===== src/rtl/xoodyak_pkg.sv =====
// Shared constants, state encoding and op legality helpers for the Xoodyak
// command sequencer.
package xoodyak_pkg;

    localparam int XD_DATA_W = 352;
    localparam int CONT_BIT  = 4;
    localparam int OP_W      = 5;
    localparam int ENTRY_W   = OP_W + XD_DATA_W;

    localparam logic [3:0] OP_IDLE       = 4'd0;
    localparam logic [3:0] OP_INITIALIZE = 4'd1;
    localparam logic [3:0] OP_NONCE      = 4'd2;
    localparam logic [3:0] OP_ASSOC      = 4'd3;
    localparam logic [3:0] OP_CRYPT      = 4'd4;
    localparam logic [3:0] OP_DECRYPT    = 4'd5;
    localparam logic [3:0] OP_SQUEEZE    = 4'd6;
    localparam logic [3:0] OP_RATCHET    = 4'd7;

    typedef enum logic [1:0] {
        ST_IDLE  = 2'd0,
        ST_ISSUE = 2'd1,
        ST_WAIT  = 2'd2,
        ST_GAP   = 2'd3
    } seq_state_e;

    // Ops that only make sense once the core has been initialized.
    function automatic logic op_needs_key(input logic [3:0] code);
        return (code == OP_NONCE) || (code == OP_CRYPT) ||
               (code == OP_DECRYPT) || (code == OP_RATCHET);
    endfunction

    function automatic logic op_legal(input logic [3:0] code, input logic keyed);
        if (code > OP_RATCHET) return 1'b0;
        if (op_needs_key(code) && !keyed) return 1'b0;
        return 1'b1;
    endfunction

endpackage


===== src/rtl/xoodyak_cmd_fifo.sv =====
// Synchronous command FIFO; push is ignored when full and pop when empty.
module xoodyak_cmd_fifo
    import xoodyak_pkg::*;
#(
    parameter int DEPTH = 4,
    parameter int W     = ENTRY_W
) (
    input  logic                     clk,
    input  logic                     reset,
    input  logic                     push,
    input  logic                     pop,
    input  logic [W-1:0]             wdata,
    output logic [W-1:0]             rdata,
    output logic                     full,
    output logic                     empty,
    output logic [$clog2(DEPTH):0]   level
);

    localparam int AW = $clog2(DEPTH);
    localparam int LW = AW + 1;

    logic [W-1:0]  mem [DEPTH];
    logic [AW-1:0] wr_ptr;
    logic [AW-1:0] rd_ptr;
    logic [LW-1:0] count;
    logic          do_push;
    logic          do_pop;

    assign full    = (count == LW'(DEPTH));
    assign empty   = (count == '0);
    assign level   = count;
    assign rdata   = mem[rd_ptr];
    assign do_push = push && !full;
    assign do_pop  = pop && !empty;

    always_ff @(posedge clk) begin
        if (do_push) begin
            mem[wr_ptr] <= wdata;
        end
    end

    // Pointers are AW bits wide, so wrap modulo DEPTH comes for free.
    always_ff @(posedge clk) begin
        if (reset) begin
            wr_ptr <= '0;
            rd_ptr <= '0;
            count  <= '0;
        end else begin
            if (do_push) wr_ptr <= wr_ptr + AW'(1);
            if (do_pop)  rd_ptr <= rd_ptr + AW'(1);
            case ({do_push, do_pop})
                2'b10:   count <= count + LW'(1);
                2'b01:   count <= count - LW'(1);
                default: count <= count;
            endcase
        end
    end

endmodule


===== src/rtl/xoodyak_cmd_seq.sv =====
// Buffers Xoodyak operations and issues them one at a time to the core,
// holding opmode/input_data until finished, with timeout and ordering guards.
module xoodyak_cmd_seq
    import xoodyak_pkg::*;
#(
    parameter int DEPTH   = 4,
    parameter int TIMEOUT = 64
) (
    input  logic                   eph1,
    input  logic                   reset,
    input  logic                   cmd_valid,
    output logic                   cmd_ready,
    input  logic [OP_W-1:0]        cmd_op,
    input  logic [XD_DATA_W-1:0]   cmd_data,
    output logic [OP_W-1:0]        opmode,
    output logic [XD_DATA_W-1:0]   input_data,
    input  logic                   finished,
    output logic                   busy,
    output logic                   err_timeout,
    output logic                   err_illegal,
    output logic [$clog2(DEPTH):0] level,
    output seq_state_e             dbg_state
);

    localparam int CW = $clog2(TIMEOUT) + 1;

    // Handshake: a command transfers on any edge where cmd_valid && cmd_ready.
    // cmd_ready is simply !full; a same-cycle pop does not open a slot.
    logic                 fifo_full;
    logic                 fifo_empty;
    logic                 fifo_pop;
    logic [ENTRY_W-1:0]   fifo_rdata;
    logic [OP_W-1:0]      head_op;
    logic [XD_DATA_W-1:0] head_data;

    assign cmd_ready = !fifo_full;
    assign head_op   = fifo_rdata[ENTRY_W-1 -: OP_W];
    assign head_data = fifo_rdata[XD_DATA_W-1:0];

    xoodyak_cmd_fifo #(
        .DEPTH (DEPTH),
        .W     (ENTRY_W)
    ) u_fifo (
        .clk   (eph1),
        .reset (reset),
        .push  (cmd_valid && cmd_ready),
        .pop   (fifo_pop),
        .wdata ({cmd_op, cmd_data}),
        .rdata (fifo_rdata),
        .full  (fifo_full),
        .empty (fifo_empty),
        .level (level)
    );

    seq_state_e           state, state_n;
    logic [OP_W-1:0]      opmode_n;
    logic [XD_DATA_W-1:0] input_data_n;
    logic                 keyed, keyed_n;
    logic [CW-1:0]        cnt, cnt_n;
    logic                 err_timeout_n;
    logic                 err_illegal_n;

    always_ff @(posedge eph1) begin
        if (reset) begin
            state       <= ST_IDLE;
            opmode      <= '0;
            input_data  <= '0;
            keyed       <= 1'b0;
            cnt         <= '0;
            err_timeout <= 1'b0;
            err_illegal <= 1'b0;
        end else begin
            state       <= state_n;
            opmode      <= opmode_n;
            input_data  <= input_data_n;
            keyed       <= keyed_n;
            cnt         <= cnt_n;
            err_timeout <= err_timeout_n;
            err_illegal <= err_illegal_n;
        end
    end

    always_comb begin
        state_n       = state;
        opmode_n      = opmode;
        input_data_n  = input_data;
        keyed_n       = keyed;
        cnt_n         = cnt;
        err_timeout_n = err_timeout;
        err_illegal_n = 1'b0;
        fifo_pop      = 1'b0;

        case (state)
            ST_IDLE: begin
                if (!fifo_empty) begin
                    fifo_pop = 1'b1;
                    // Op 0 is a silent no-op regardless of the continue bit.
                    if (head_op[3:0] == OP_IDLE) begin
                        state_n = ST_IDLE;
                    end else if (op_legal(head_op[3:0], keyed)) begin
                        opmode_n     = head_op;
                        input_data_n = head_data;
                        state_n      = ST_ISSUE;
                        if (head_op[3:0] == OP_INITIALIZE) keyed_n = 1'b1;
                    end else begin
                        err_illegal_n = 1'b1;
                    end
                end
            end
            ST_ISSUE: begin
                cnt_n   = '0;
                state_n = ST_WAIT;
            end
            ST_WAIT: begin
                cnt_n = cnt + CW'(1);
                // finished takes priority over a coincident timeout.
                if (finished) begin
                    opmode_n     = '0;
                    input_data_n = '0;
                    state_n      = ST_GAP;
                end else if (cnt == CW'(TIMEOUT - 1)) begin
                    err_timeout_n = 1'b1;
                    opmode_n      = '0;
                    input_data_n  = '0;
                    state_n       = ST_GAP;
                end
            end
            ST_GAP: begin
                state_n = ST_IDLE;
            end
            default: begin
                state_n = ST_IDLE;
            end
        endcase
    end

    assign busy      = (state == ST_ISSUE) || (state == ST_WAIT);
    assign dbg_state = state;

endmodule


===== config.mk =====
export PLATFORM = ihp-sg13g2
export DESIGN_NAME = xoodyak_cmd_seq
export DESIGN_NICKNAME = d
export VERILOG_FILES = /design/src/rtl/xoodyak_pkg.sv /design/src/rtl/xoodyak_cmd_fifo.sv /design/src/rtl/xoodyak_cmd_seq.sv
export SDC_FILE = /design/constraint.sdc
export NUM_CORES = 1
export LEC_CHECK = 0
export BUFFER_PORTS_ARGS = -buffer_cell sg13g2_buf_2
export CORE_MARGIN = 20
export CORE_UTILIZATION = 50
export CTS_CLUSTER_DIAMETER = 40
export DETAILED_ROUTE_END_ITERATION = 6
export PLACE_DENSITY = 0.7
export SLEW_MARGIN = 20
export SYNTH_ARGS = -nofsm -noshare
export SYNTH_HDL_FRONTEND = slang
export SYNTH_SLANG_ARGS = --single-unit

===== constraint.sdc =====
create_clock -name eph1 -period 2 [get_ports eph1]
set_input_delay 0.3 -clock eph1 [delete_from_list [all_inputs] [get_ports eph1]]
set_output_delay 0.3 -clock eph1 [all_outputs]
set_load 0.01 [all_outputs]

After elaboration in Yosys (flattened, before gate mapping):

Memories as Yosys holds them, arrays and structs flattened. A register that Yosys moved wholly into a read port is not among the register bits.
Cells that the tools add are included.

* add/subtract/negate cells: 5
* $lt $le $gt $ge: 1
* equal/unequal tests: 17
* multiplexer cells: 43
* bitwise gates (word level): 4
* reductions and logical operators: 22

Operators by type and width (number)
* two-way mux 352 bit: 5
* one-hot mux 352 bit (2 select lines): 1
* two-way mux 5 bit: 5
* two-way mux 1 bit: 21
* two-way mux 2 bit: 7
* one-hot mux 7 bit (2 select lines): 1
* == test 4 x 3 -> 1 bit, second input constant: 3
* one-hot mux 5 bit (2 select lines): 1
* AND reduction 5 bit: 2
* one-hot mux 2 bit (4 select lines): 1
* adder 7 x 1 -> 7 bit, second input constant: 1
* == test 7 x 6 -> 1 bit, second input constant: 1
* == test 2 bit, second input constant: 3
* inequality test 2 bit, second input constant: 3
* inequality test 3 bit, second input constant: 2
* one-hot mux 3 bit (2 select lines): 1
* AND reduction 3 bit: 2
* nonzero test 2 bit: 3
* adder 2 x 1 -> 2 bit, second input constant: 2
* == test 2 x 1 -> 1 bit, second input constant: 2
* == test 4 x 1 -> 1 bit, second input constant: 1
* == test 4 x 2 -> 1 bit, second input constant: 1
* > comparator 4 x 3 -> 1 bit, second input constant: 1
* logical AND 1 bit: 4
* 10 further kinds: 18

* flip-flop bits (word level): 376
* RAM bits: 1428
* output and inout port bits: 366
* memories: 1

Memories
* u_fifo.mem: words 4, width 357, read ports 1, clocked after memory_dff 1, wr ports 1, RTL line xoodyak_cmd_fifo.sv:22 `logic [W-1:0] mem [DEPTH];`

Depth between registers and ports, before layout:

Gate-level depths: netlist (run 1).

* depth in word-level cells: 19
* mapped depth: 11
* mapped depth without buffers: 5

Modules after synthesis:

A second synthesis (run 1) with hierarchy kept.

* cell total of the unflattened synthesis: 5578
* area total of the unflattened synthesis: 155445.1 um2

Modules (own cells, without submodules)
* xoodyak_cmd_fifo: instances 1, cells each 3528, area an instance 116950.8 um2, sequential area each 70396.9 um2
* xoodyak_cmd_seq: instances 1, cells each 2050, area an instance 38494.3 um2, sequential area each 18076.9 um2

Worst setup path before layout (run 1):

No wires, ideal clock.

* path kind: register to register
* start: reg with a tool-made name
* end: reg input_data[175]
* setup time: 0.120 ns
* arrival: 1.308 ns
* data required time: 1.880 ns
* setup slack: 0.573 ns
* cell stages (with the launch flop): 12
* buffers on the path: 6
* path through: dfrbpq_1 buf_8 mux4_1 buf_4 nor4_2 a221oi_1 buf_4 buf_8 buf_16 buf_8 nand2b_1 nand3_1

RTL lines
* end signal, assigned: RTL line xoodyak_cmd_seq.sv:75 `input_data <= input_data_n;`
* end, declared: RTL line xoodyak_cmd_seq.sv:16 `output logic [XD_DATA_W-1:0] input_data,`

==> results of run 1 <==
## final timing paths
path / end / cells past startpoint / startpoint
max: input_data[293] / 9 / flip-flop
min: u_fifo.level[2] / 4 / cmd_valid
max reg2reg: input_data[293] / 9 / flip-flop
min reg2reg: err_timeout / 2 / err_timeout
## kinds of logic after synthesis
logic type / count (synthesis) / share of synthesized area, %
multiplexers: 1787 / 25.1
AND/OR/NAND/NOR: 1857 / 10.7
flip-flops: 1806 / 56.2
AO/OA/AOI/OAI: 382 / 3.03
buffers and inverters: 611 / 4.92
other: 1 / 0.00461
XOR/XNOR: 9 / 0.0829
## metal layers
layer,part of all wire [%],vias up
Metal1,-,31305
Metal2,53,28660
Metal3,45,1144
Metal4,2.2,12
Metal5,0.023,-
## layout make-up
type	count	area share, %
diodes	1	0.00258
clock buffers	587	11.8
clock inverters	184	0.625
inverters	8	0.0215
multi-input cells	4035	29.0
flip-flops and latches	1806	41.9
tie cells	1806	6.20
repair buffers	2089	10.5
## registers in the layout, summed over array words and instances (netlist names), 2 cells and up, named ones only
name / count
u_fifo.wr_ptr: 2
u_fifo.rd_ptr: 2
u_fifo.mem: 1428
u_fifo.level: 3
cnt: 7
opmode: 5
input_data: 352
dbg_state: 2
## where the power goes
part	total [mW]	internal, mW	switching, mW
Clock	55.8	40.4	15.4
Sequential	69.0	64.7	4.33
Combinational	33.5	18.2	15.3
Total	158	123	35.1
## repair_timing
action / CTS / global route
pin swaps: 1 / 1
hold buffers: 357 / 0
setup buffers: 4 / 2
endpoints found under the setup margin: 277 / 23
hold endpoints to repair: 1428 / 0
gates resized for setup: 4 / 4
## Yosys cell counts (7+ instances only)
cell type	instances	area share (%)
sg13g2_dfrbpq_1	1806	56
sg13g2_mux2_1	1430	16
sg13g2_nand2_1	369	1.7
sg13g2_nand3_1	367	2.1
sg13g2_nor2b_1	364	2.1
sg13g2_nand2b_1	360	2.1
sg13g2_a21o_1	359	2.9
sg13g2_mux4_1	357	8.6
sg13g2_nand4_1	356	2.5
sg13g2_buf_1	192	0.88
sg13g2_buf_4	168	1.5
sg13g2_buf_2	131	0.75
sg13g2_buf_8	110	1.6
sg13g2_nor2_1	21	0.097
sg13g2_a21oi_1	15	0.086
sg13g2_nor3_1	8	0.046
sg13g2_inv_1	7	0.024
sg13g2_o21ai_1	7	0.040
## worst reg2reg max path, stage by stage, from the launching register on
cell             delay [ps]
sg13g2_dfrbpq_2         250
sg13g2_mux4_1           310
sg13g2_nor2b_1          140
sg13g2_mux2_1           210
sg13g2_buf_8            130
sg13g2_buf_16            90
sg13g2_buf_1            150
sg13g2_buf_1            200
sg13g2_a21o_1           160
sg13g2_nand3_1          110
==> run_results.csv, run 1 <==
group,metric,value,unit
run_status,outcome,"finished with violations",
run_status,violated_checks,"max-fanout violations",
critical_path,critical_path_endpoint_category,"flip-flop",
sta,layout_worst_path_cycle_share,93.9,%
clocking,cts-htree-levels,6,
synth,ys_seq_area_share,56.2,%
floorplan,die_w,601,um
floorplan,io-pin-count,727,
critical_path,timing.critical_path.buf_inv,4,
placement,cell_count_post_placement,9381,
placement,dpl_worst_slack,-219,ps
grt,metal2_usage,28.3,%
detailed_routing,drt_wl_cell,32.5,um
layout,sequential_cell_area,88500,um^2
layout,fin_area,211000,um^2
synth,syn_inst,6453,
synth,avgSynthCellArea,24.4,um^2
sta,timing.hold.ws,144,ps
detailed_routing,detailroute.wirelength.metal4,7.61,mm
grt,antenna_found_initial,8,
layout,layout_commonest_cell,"sg13g2_tiehi",
critical_path,timing.critical_path.max_delay_family,"buffers and inverters",
placement,placedInstanceArea,179000,um^2
layout,final_cells,10516,
grt,grt.busiest_layer,"Metal2",
sta,post-route-worst-setup-slack,122,ps
sta,pins_over_their_fanout_limit,1,
grt,gr-usage-all-layers,11.8,%
floorplan,die-area,362000,um^2
detailed_routing,drt_pre_antenna_iters,5,
critical_path,critPathMaxStageDelay,310,ps
layout,synthToLayoutAreaGrowth,34.2,%
critical_path,setup.reg_to_reg.worst_slack,120,ps
critical_path,crit_path_frequent_cell,"sg13g2_buf_1",
grt,global_route.overflow_total,0,
critical_path,cp_cell_sequence,"mux4_1, nor2b_1, mux2_1, buf_8, buf_16, buf_1, buf_1, a21o_1, nand3_1",
floorplan,fp-row-count,147,
critical_path,path_max_fanout,8,
synth,netlist_area,158000,um^2
sta,rsz_0062_raised_after_global_routing,"no",
sta,tightestPinTransition,476,ps
sta,finClkSkew,26.6,ps
synth,yosys_warnings,1,
detailed_routing,metal3WireLength,154,mm
layout,post_route_core_utilization,67.8,%
layout,multi_input_area,61300,um^2
placement,detailedPlacementHpwl,258,mm
detailed_routing,initialDrtViolationCount,3364,
pwr,static-leakage-power,8260,nW
placement,place.gp.congestion,0.561,
grt,grt_start_max_net_pins,17,
clocking,later_pin_clock_latency_in_the_skew_report,480,ps
placement,port_buffers,726,
clocking,cts_max_path_buffers,4,
grt,grt_util_metal3,19.3,%
clocking,clock_edge_transition_at_the_registers_on_the_reported_setup_and_hold_paths,20,ps
critical_path,highest_delay_cell_along_the_critical_path,"sg13g2_mux4_1",
detailed_routing,post_route_wl,341,mm
floorplan,die_y_extent,601,um
sta,setup_total_negative_slack,0,ps
clocking,cts_tree,"built",
min_path,hold_path.class,"primary input to flip-flop",
pwr,totalPowerFinal,158,mW
layout,mostFrequentLayoutCells,"sg13g2_tiehi (1,806), sg13g2_dfrbpq_1 (1,804), sg13g2_mux2_1 (1,430)",
synth,ys_ff_latch,1806,
floorplan,number_of_well_taps,0,
critical_path,critical_path_arrival,2200,ps
critical_path,required,2320,ps
grt,wire_length_of_the_first_global_routing_pass,505,mm
sta,setup_violations,0,
floorplan,core_region_area,312000,um^2
grt,global_route.usage.metal4,0.208,%
sta,final_critical_delay_including_setup_and_external_delays,1880,ps
sta,worst_slew_margin_rel,81.0,%
pwr,cellPowerDensity,749,nW/um^2
clocking,clock_sinks,1806,
detailed_routing,antenna_violating_nets_left,0,
sta,drv_slew,0,
detailed_routing,vias_per_cell,5.81,
critical_path,cp-start-kind,"flip-flop",
clocking,cts-buffers-inserted,468,
synth,ys_types,31,
grt,vias_in_the_first_global_route,65514,
floorplan,initial_utilization,50.6,%
layout,fillerInstances,13044,
flow_run,drv_cap,0,
pwr,worst_vdd_drop,13.8,mV
clocking,clk_root_buffer_cell,"sg13g2_buf_16",
sta,peak_freq,533,MHz
synth,ys_dominant_reg_cell,"sg13g2_dfrbpq_1",
detailed_routing,vias,61121,
layout,final_net_count,10575,
layout,post_route_cells_drive_above_1_share,16.7,%
critical_path,kind_of_critical_path,"flip-flop to flip-flop",
detailed_routing,post-route-drc-count,0,
sta,final_hold_viol_count,0,
detailed_routing,wl_metal2,180,mm
Power figures use the tool's default switching activity.
==> inputs of run 2 (changes only) <==
Settings changed: CTS_BUF_LIST set to sg13g2_buf_16, REMOVE_ABC_BUFFERS set to 1.
==> run 2 against run 1 <==
The run still ends with max-fanout violations unresolved. Non-clock buffer count up 39. Clock skew down 14 ps. Critical path depth unchanged. Sequential power hardly changed. Final cell count up 0.20%. Register-to-register slack got worse by 30 ps.
==> run_results.csv, run 2 (synthesis gave the netlist of run 1 again) <==
group,metric,value,unit
clocking,cts-htree-levels,6,
sta,peak_freq,525,MHz
layout,regMostFlops,"u_fifo.mem",
detailed_routing,drt_wl_cell,32.3,um
clocking,later_pin_clock_latency_in_the_skew_report,470,ps
grt,antenna_found_initial,6,
layout,post_route_cells_drive_above_1_share,17.0,%
grt,vias_in_the_first_global_route,65012,
detailed_routing,antenna_violating_nets_left,0,
sta,tightestPinTransition,497,ps
floorplan,fp-row-count,147,
sta,final_hold_viol_count,0,
floorplan,die-area,362000,um^2
detailed_routing,metal3WireLength,153,mm
detailed_routing,initialDrtViolationCount,3175,
layout,layout_commonest_cell,"sg13g2_tiehi",
detailed_routing,wl_metal2,180,mm
grt,gr-usage-all-layers,11.7,%
critical_path,r2r_cells,9,
floorplan,io-pin-count,727,
critical_path,required,2320,ps
floorplan,die_y_extent,601,um
pwr,cellPowerDensity,735,nW/um^2
floorplan,core_region_area,312000,um^2
pwr,power.switching,35.1,mW
clocking,cts-buffers-inserted,456,
pwr,static-leakage-power,8260,nW
pwr,comb_power_share,21.8,%
layout,largest_registers,"u_fifo.mem: 1428 flops, input_data: 352 flops, cnt: 7 flops",
sta,worst_slew_margin_rel,80.2,%
min_path,whs_path_depth,2,
clocking,clock_sinks,1806,
grt,grt_start_max_net_pins,17,
sta,timing.hold.ws,282,ps
detailed_routing,vias,60731,
pwr,power.sequential.fraction,44.7,%
sta,pins_over_their_fanout_limit,1,
layout,flip_flop_count_of_the_largest_register_all_copies_and_words_added,1428,
pwr,totalPowerFinal,155,mW
layout,mostFrequentLayoutCells,"sg13g2_tiehi (1,806), sg13g2_dfrbpq_1 (1,804), sg13g2_mux2_1 (1,429)",
detailed_routing,vias_per_cell,5.76,
pwr,worst_vdd_drop,26.0,mV
detailed_routing,drt_pre_antenna_iters,5,
sta,setup_violations,0,
critical_path,critical_path_arrival,2230,ps
placement,place.gp.congestion,0.550,
grt,wire_length_of_the_first_global_routing_pass,503,mm
clocking,cts_max_path_buffers,4,
detailed_routing,detailroute.wirelength.metal4,7.69,mm
sta,layout_worst_path_cycle_share,95.3,%
detailed_routing,post-route-drc-count,0,
pwr,clkPwrFrac,33.5,%
critical_path,critical_path_endpoint_category,"flip-flop",
flow_run,drv_cap,0,
layout,fillerInstances,13150,
layout,post_route_core_utilization,67.6,%
clocking,clock_edge_transition_at_the_registers_on_the_reported_setup_and_hold_paths,20,ps
run_status,violated_checks,"max-fanout violations",
critical_path,path_max_fanout,8,
critical_path,cp-start-kind,"flip-flop",
clocking,cts_tree,"built",
critical_path,crit_path_end,"input_data[323]",
layout,final_net_count,10602,
clocking,clk_root_buffer_cell,"sg13g2_buf_16",
pwr,cellInternalPower,120,mW
layout,final_cells,10537,
sta,drv_slew,0,
placement,cell_count_post_placement,9419,
placement,detailedPlacementHpwl,256,mm
sta,final_critical_delay_including_setup_and_external_delays,1910,ps
layout,synthToLayoutAreaGrowth,33.7,%
min_path,hold_path.class,"flip-flop to flip-flop",
floorplan,initial_utilization,50.6,%
grt,global_route.overflow_total,0,
pwr,share_of_total_power_consumed_by_net_switching,22.7,%
critical_path,kind_of_critical_path,"flip-flop to flip-flop",
floorplan,number_of_well_taps,0,
placement,port_buffers,726,
run_status,outcome,"finished with violations",
sta,finClkSkew,13.1,ps
critical_path,timing.rr.end,"input_data[323]",
floorplan,die_w,601,um
detailed_routing,post_route_wl,340,mm
critical_path,setup.reg_to_reg.worst_slack,90,ps
run 2: final cells by class:
class	instances	area (um^2)	area share, %
repair buffers	2128	23100	10.9
flip-flops and latches	1806	88500	42.0
tie cells	1806	13100	6.23
inverters	8	45.4	0.0215
multi-input cells	4035	61300	29.1
clock buffers	492	22300	10.6
clock inverters	261	2230	1.06
diodes	1	5.44	0.00259
run 2: power by group through the flow:
stage | logic [mW] | registers, mW | clock network (mW)
after floorplan | 24.3 | 65.0 | 0
after global placement | 32.2 | 69.1 | 0
after detailed placement | 32.7 | 69.4 | 0
after CTS | 33.5 | 69.1 | 52.0
after global routing | 36.1 | 70.0 | 53.6
final | 33.7 | 69.1 | 51.9
run 2: worst min path at each step:
stage	from	to
floorplan	opmode[3]	opmode[3]
global placement	opmode[3]	opmode[3]
detailed placement	opmode[3]	opmode[3]
CTS	cmd_data[258]	u_fifo.mem[2][258]
global route	cmd_data[62]	u_fifo.mem[1][62]
finish	opmode[3]	opmode[3]
run 2: metal layers:
| metal | track usage (%) | vias to the layer above | part of all wire (%) |
|---|---|---|---|
| Metal1 | - | 31399 | - |
| Metal2 | 28.1 | 28129 | 53 |
| Metal3 | 19.3 | 1175 | 45 |
| Metal4 | 0.228 | 28 | 2.3 |
| Metal5 | 0 | - | 0.057 |
run 2: repair_timing:
action                                  in CTS  in global routing
endpoints found under the setup margin     211                278
cloned                                       0                  0
setup buffers                                0                  5
hold endpoints to repair                  1430                  0
hold buffers                               359                  0
gates resized for setup                      4                 12
pin swaps                                    0                  3
run 2: per-stage QoR:
stage          instance area [um^2]  setup TNS, ps  setup WS (ps)
2_1_floorplan                163000              -         -24020
3_3_place_gp                 180000         -26200           -200
3_5_place_dp                 180000         -27200           -347
4_1_cts                      210000              0           15.1
5_1_grt                      211000           -179          -30.1
6_report                     211000              0           94.7
run 2: critical path: stages (launching register included):
cell	delay, ps
sg13g2_dfrbpq_2	240
sg13g2_mux4_1	260
sg13g2_buf_1	110
sg13g2_nor4_2	50
sg13g2_a221oi_1	320
sg13g2_buf_8	200
sg13g2_buf_1	170
sg13g2_buf_1	170
sg13g2_nand2b_1	110
sg13g2_nand3_1	120
==> inputs of run 3 (changes only) <==
Settings changed: ABC_AREA set to 1, BUFFER_PORTS_ARGS -buffer_cell sg13g2_buf_2 to -buffer_cell sg13g2_buf_1.
==> run 3 against run 2 <==
The flow still finishes with violations (max-fanout violations). Sequential share of layout area decreased by 0.17 points. Core utilization decreased by 1.5 points. Sequential cell count is the same. Total power increased by 7.7%. Cell area increased by 0.41%. Via count up 26%. Critical path depth up 3. Clock skew is 2.2 ps higher.
==> run_results.csv, run 3 <==
group,metric,value,unit
run_status,outcome,"finished with violations",
run_status,violated_checks,"max-fanout violations",
clocking,cts-htree-levels,6,
floorplan,die_w,609,um
placement,placedInstanceArea,182000,um^2
detailed_routing,post_route_wl,358,mm
synth,yosys_warnings,1,
clocking,clock_sinks,1806,
floorplan,io-pin-count,727,
synth,syn_inst,9861,
placement,cell_count_post_placement,12931,
grt,grt_start_max_net_pins,17,
sta,pins_over_their_fanout_limit,1,
critical_path,required,2350,ps
sta,finClkSkew,15.3,ps
synth,area_share_of_xor_xnor_cells_in_the_synthesized_design,0,%
pwr,static-leakage-power,8480,nW
synth,avgSynthCellArea,16.4,um^2
sta,worst_slew_margin_rel,86.6,%
critical_path,r2r_cells,12,
synth,muxShareOfSynthArea,0,%
floorplan,number_of_well_taps,0,
min_path,hold_path.startpoint,"cmd_op[1]",
layout,largest_registers,"u_fifo.mem: 1428 flops, input_data: 352 flops, cnt: 7 flops",
detailed_routing,drt_pre_antenna_iters,5,
layout,sequential_cell_area,88500,um^2
floorplan,core_region_area,320000,um^2
synth,post_synth_main_area_contributors,"sg13g2_dfrbpq_1 (55%), sg13g2_o21ai_1 (8.0%), sg13g2_nand2_1 (6.6%)",
placement,detailedPlacementHpwl,270,mm
pwr,cellPowerDensity,788,nW/um^2
clocking,cts_tree,"built",
layout,multi_input_area,58000,um^2
layout,mostFrequentLayoutCells,"sg13g2_tiehi (1,806), sg13g2_dfrbpq_1 (1,805), sg13g2_buf_1 (1,682)",
critical_path,kind_of_critical_path,"flip-flop to flip-flop",
sta,final_hold_viol_count,0,
sta,peak_freq,525,MHz
sta,rsz_0062_raised_after_global_routing,"yes",
critical_path,timing.rr.end,"input_data[77]",
critical_path,critical_path_arrival,2260,ps
grt,antenna_found_initial,4,
clocking,cts-buffers-inserted,463,
synth,synth_compound_gate_area_share,14.9,%
clocking,later_pin_clock_latency_in_the_skew_report,470,ps
critical_path,critical_path_endpoint_category,"flip-flop",
synth,synth_comb_area_leader,"simple AND/OR/NAND/NOR gates",
detailed_routing,antenna_violating_nets_left,0,
synth,synthSimpleGateAreaFrac,20.9,%
clocking,clock_edge_transition_at_the_registers_on_the_reported_setup_and_hold_paths,20,ps
critical_path,path_max_fanout,8,
pwr,worst_vdd_drop,40.8,mV
sta,layout_worst_path_cycle_share,95.2,%
synth,ys_ff_latch,1806,
grt,gr-usage-all-layers,12.0,%
flow_run,drv_cap,0,
synth,ys_seq_area_share,54.7,%
synth,synth_top_cell_by_area,"sg13g2_dfrbpq_1",
floorplan,initial_utilization,50.6,%
synth,synth_common_cells,"sg13g2_dfrbpq_1 (1,806), sg13g2_nand2_1 (1,467), sg13g2_o21ai_1 (1,432), sg13g2_nand2b_1 (974), sg13g2_inv_1 (733)",
layout,fillerInstances,15104,
synth,ys_dominant_reg_cell,"sg13g2_dfrbpq_1",
floorplan,fp-row-count,149,
sta,setup_violations,0,
critical_path,setup.reg_to_reg.worst_slack,100,ps
sta,drv_slew,0,
layout,final_cells,13975,
min_path,hold_path.class,"primary input to flip-flop",
floorplan,die_y_extent,609,um
detailed_routing,initialDrtViolationCount,4025,
layout,post_route_cells_drive_above_1_share,9.21,%
clocking,cts_max_path_buffers,4,
critical_path,cp-start-kind,"flip-flop",
placement,place.gp.congestion,0.542,
synth,netlist_area,162000,um^2
placement,port_buffers,726,
grt,vias_in_the_first_global_route,77130,
synth,synth_top_area_share,54.7,%
detailed_routing,vias_per_cell,5.46,
clocking,clk_root_buffer_cell,"sg13g2_buf_16",
synth,ys_types,30,
sta,tightestPinTransition,336,ps
floorplan,die-area,371000,um^2
grt,global_route.overflow_total,0,
detailed_routing,vias,76365,
sta,setup_total_negative_slack,0,ps
detailed_routing,post-route-drc-count,0,
synth,yosys.cell_count.top_type,"sg13g2_dfrbpq_1",
layout,layout_commonest_cell,"sg13g2_tiehi",
layout,regMostFlops,"u_fifo.mem",
sta,final_critical_delay_including_setup_and_external_delays,1900,ps
detailed_routing,drt_wl_cell,25.6,um
layout,flip_flop_count_of_the_largest_register_all_copies_and_words_added,1428,
min_path,whs_path_depth,3,
layout,final_net_count,14046,
layout,synthToLayoutAreaGrowth,30.6,%
grt,wire_length_of_the_first_global_routing_pass,542,mm
min_path,hold_path_end,"u_fifo.mem[3][353]",
layout,post_route_core_utilization,66.0,%
layout,fin_area,211000,um^2
-- run 3: per-stage QoR --
step	setup slack, ps	total power, mW	hold WS [ps]
floorplan	-19640	90.4	266
finish	95.7	167	131
CTS	8.16	166	0.168
detailed placement	-142	112	278
global route	-45.7	174	18.4
global placement	58.7	111	274
-- run 3: repair_timing --
item                                    in CTS  in global routing
cloned                                       0                  0
pin swaps                                    1                 11
setup buffers                                2                  9
gates resized for setup                      5                 45
hold endpoints to repair                  1018                  0
endpoints found under the setup margin      68                255
hold buffers                               279                  0
-- run 3: report_power, final --
group,internal (mW),total (mW),switching [mW]
sequential,64.2,67.8,3.68
combinational,21.8,46.1,24.4
clock,37.1,52.6,15.4
total,123,167,43.5
-- run 3: critical path: stages, from the launching register on --
cell and delay (ps):
sg13g2_dfrbpq_2 230, sg13g2_inv_4 60, sg13g2_buf_1 90, sg13g2_buf_1 210
sg13g2_buf_1 190, sg13g2_buf_1 140, sg13g2_buf_1 190, sg13g2_a21oi_1 130
sg13g2_o21ai_1 90, sg13g2_a21o_1 150, sg13g2_nand3_1 180, sg13g2_nand2_1 90
sg13g2_nor2b_1 40
-- run 3: layout make-up --
class	count	share of cell area, %
Clock inverter	254	1.05
Clock buffer	500	10.7
Timing Repair Buffer	2351	10.8
Sequential cell	1806	41.9
Inverter	736	1.90
Tie cell	1806	6.20
Multi-Input combinational cell	6521	27.4
Antenna cell	1	0.00257
-- run 3: metal layers --
| layer | part of all wire, % | global-route usage, % | vias to the layer above | routed length, um |
|---|---|---|---|---|
| Metal3 | 43 | 19.0 | 1948 | 155000 |
| Metal4 | 3.8 | 0.403 | 10 | 13700 |
| Metal1 | - | - | 39683 | - |
| Metal5 | 0.026 | 0 | - | 94 |
| Metal2 | 53 | 29.7 | 34724 | 190000 |
-- run 3: worst max path at each step --
stage,start,end,cells after the start
finish,flip-flop,input_data[77],12
global route,cnt[1],input_data[196],17
CTS,flip-flop,input_data[196],17
detailed placement,u_fifo.level[0],u_fifo.mem[1][321],13
global placement,flip-flop,input_data[195],15
floorplan,u_fifo.level[0],u_fifo.mem[3][0],5
-- run 3: cell families (layout without fill, tap and decap cells) --
family / Yosys count / after routing
AO/OA/AOI/OAI: 2515 / 2515
buffers and inverters: 1533 / 3841
flip-flops: 1806 / 1806
other: 1 / 1807
AND/OR/NAND/NOR: 4006 / 4006
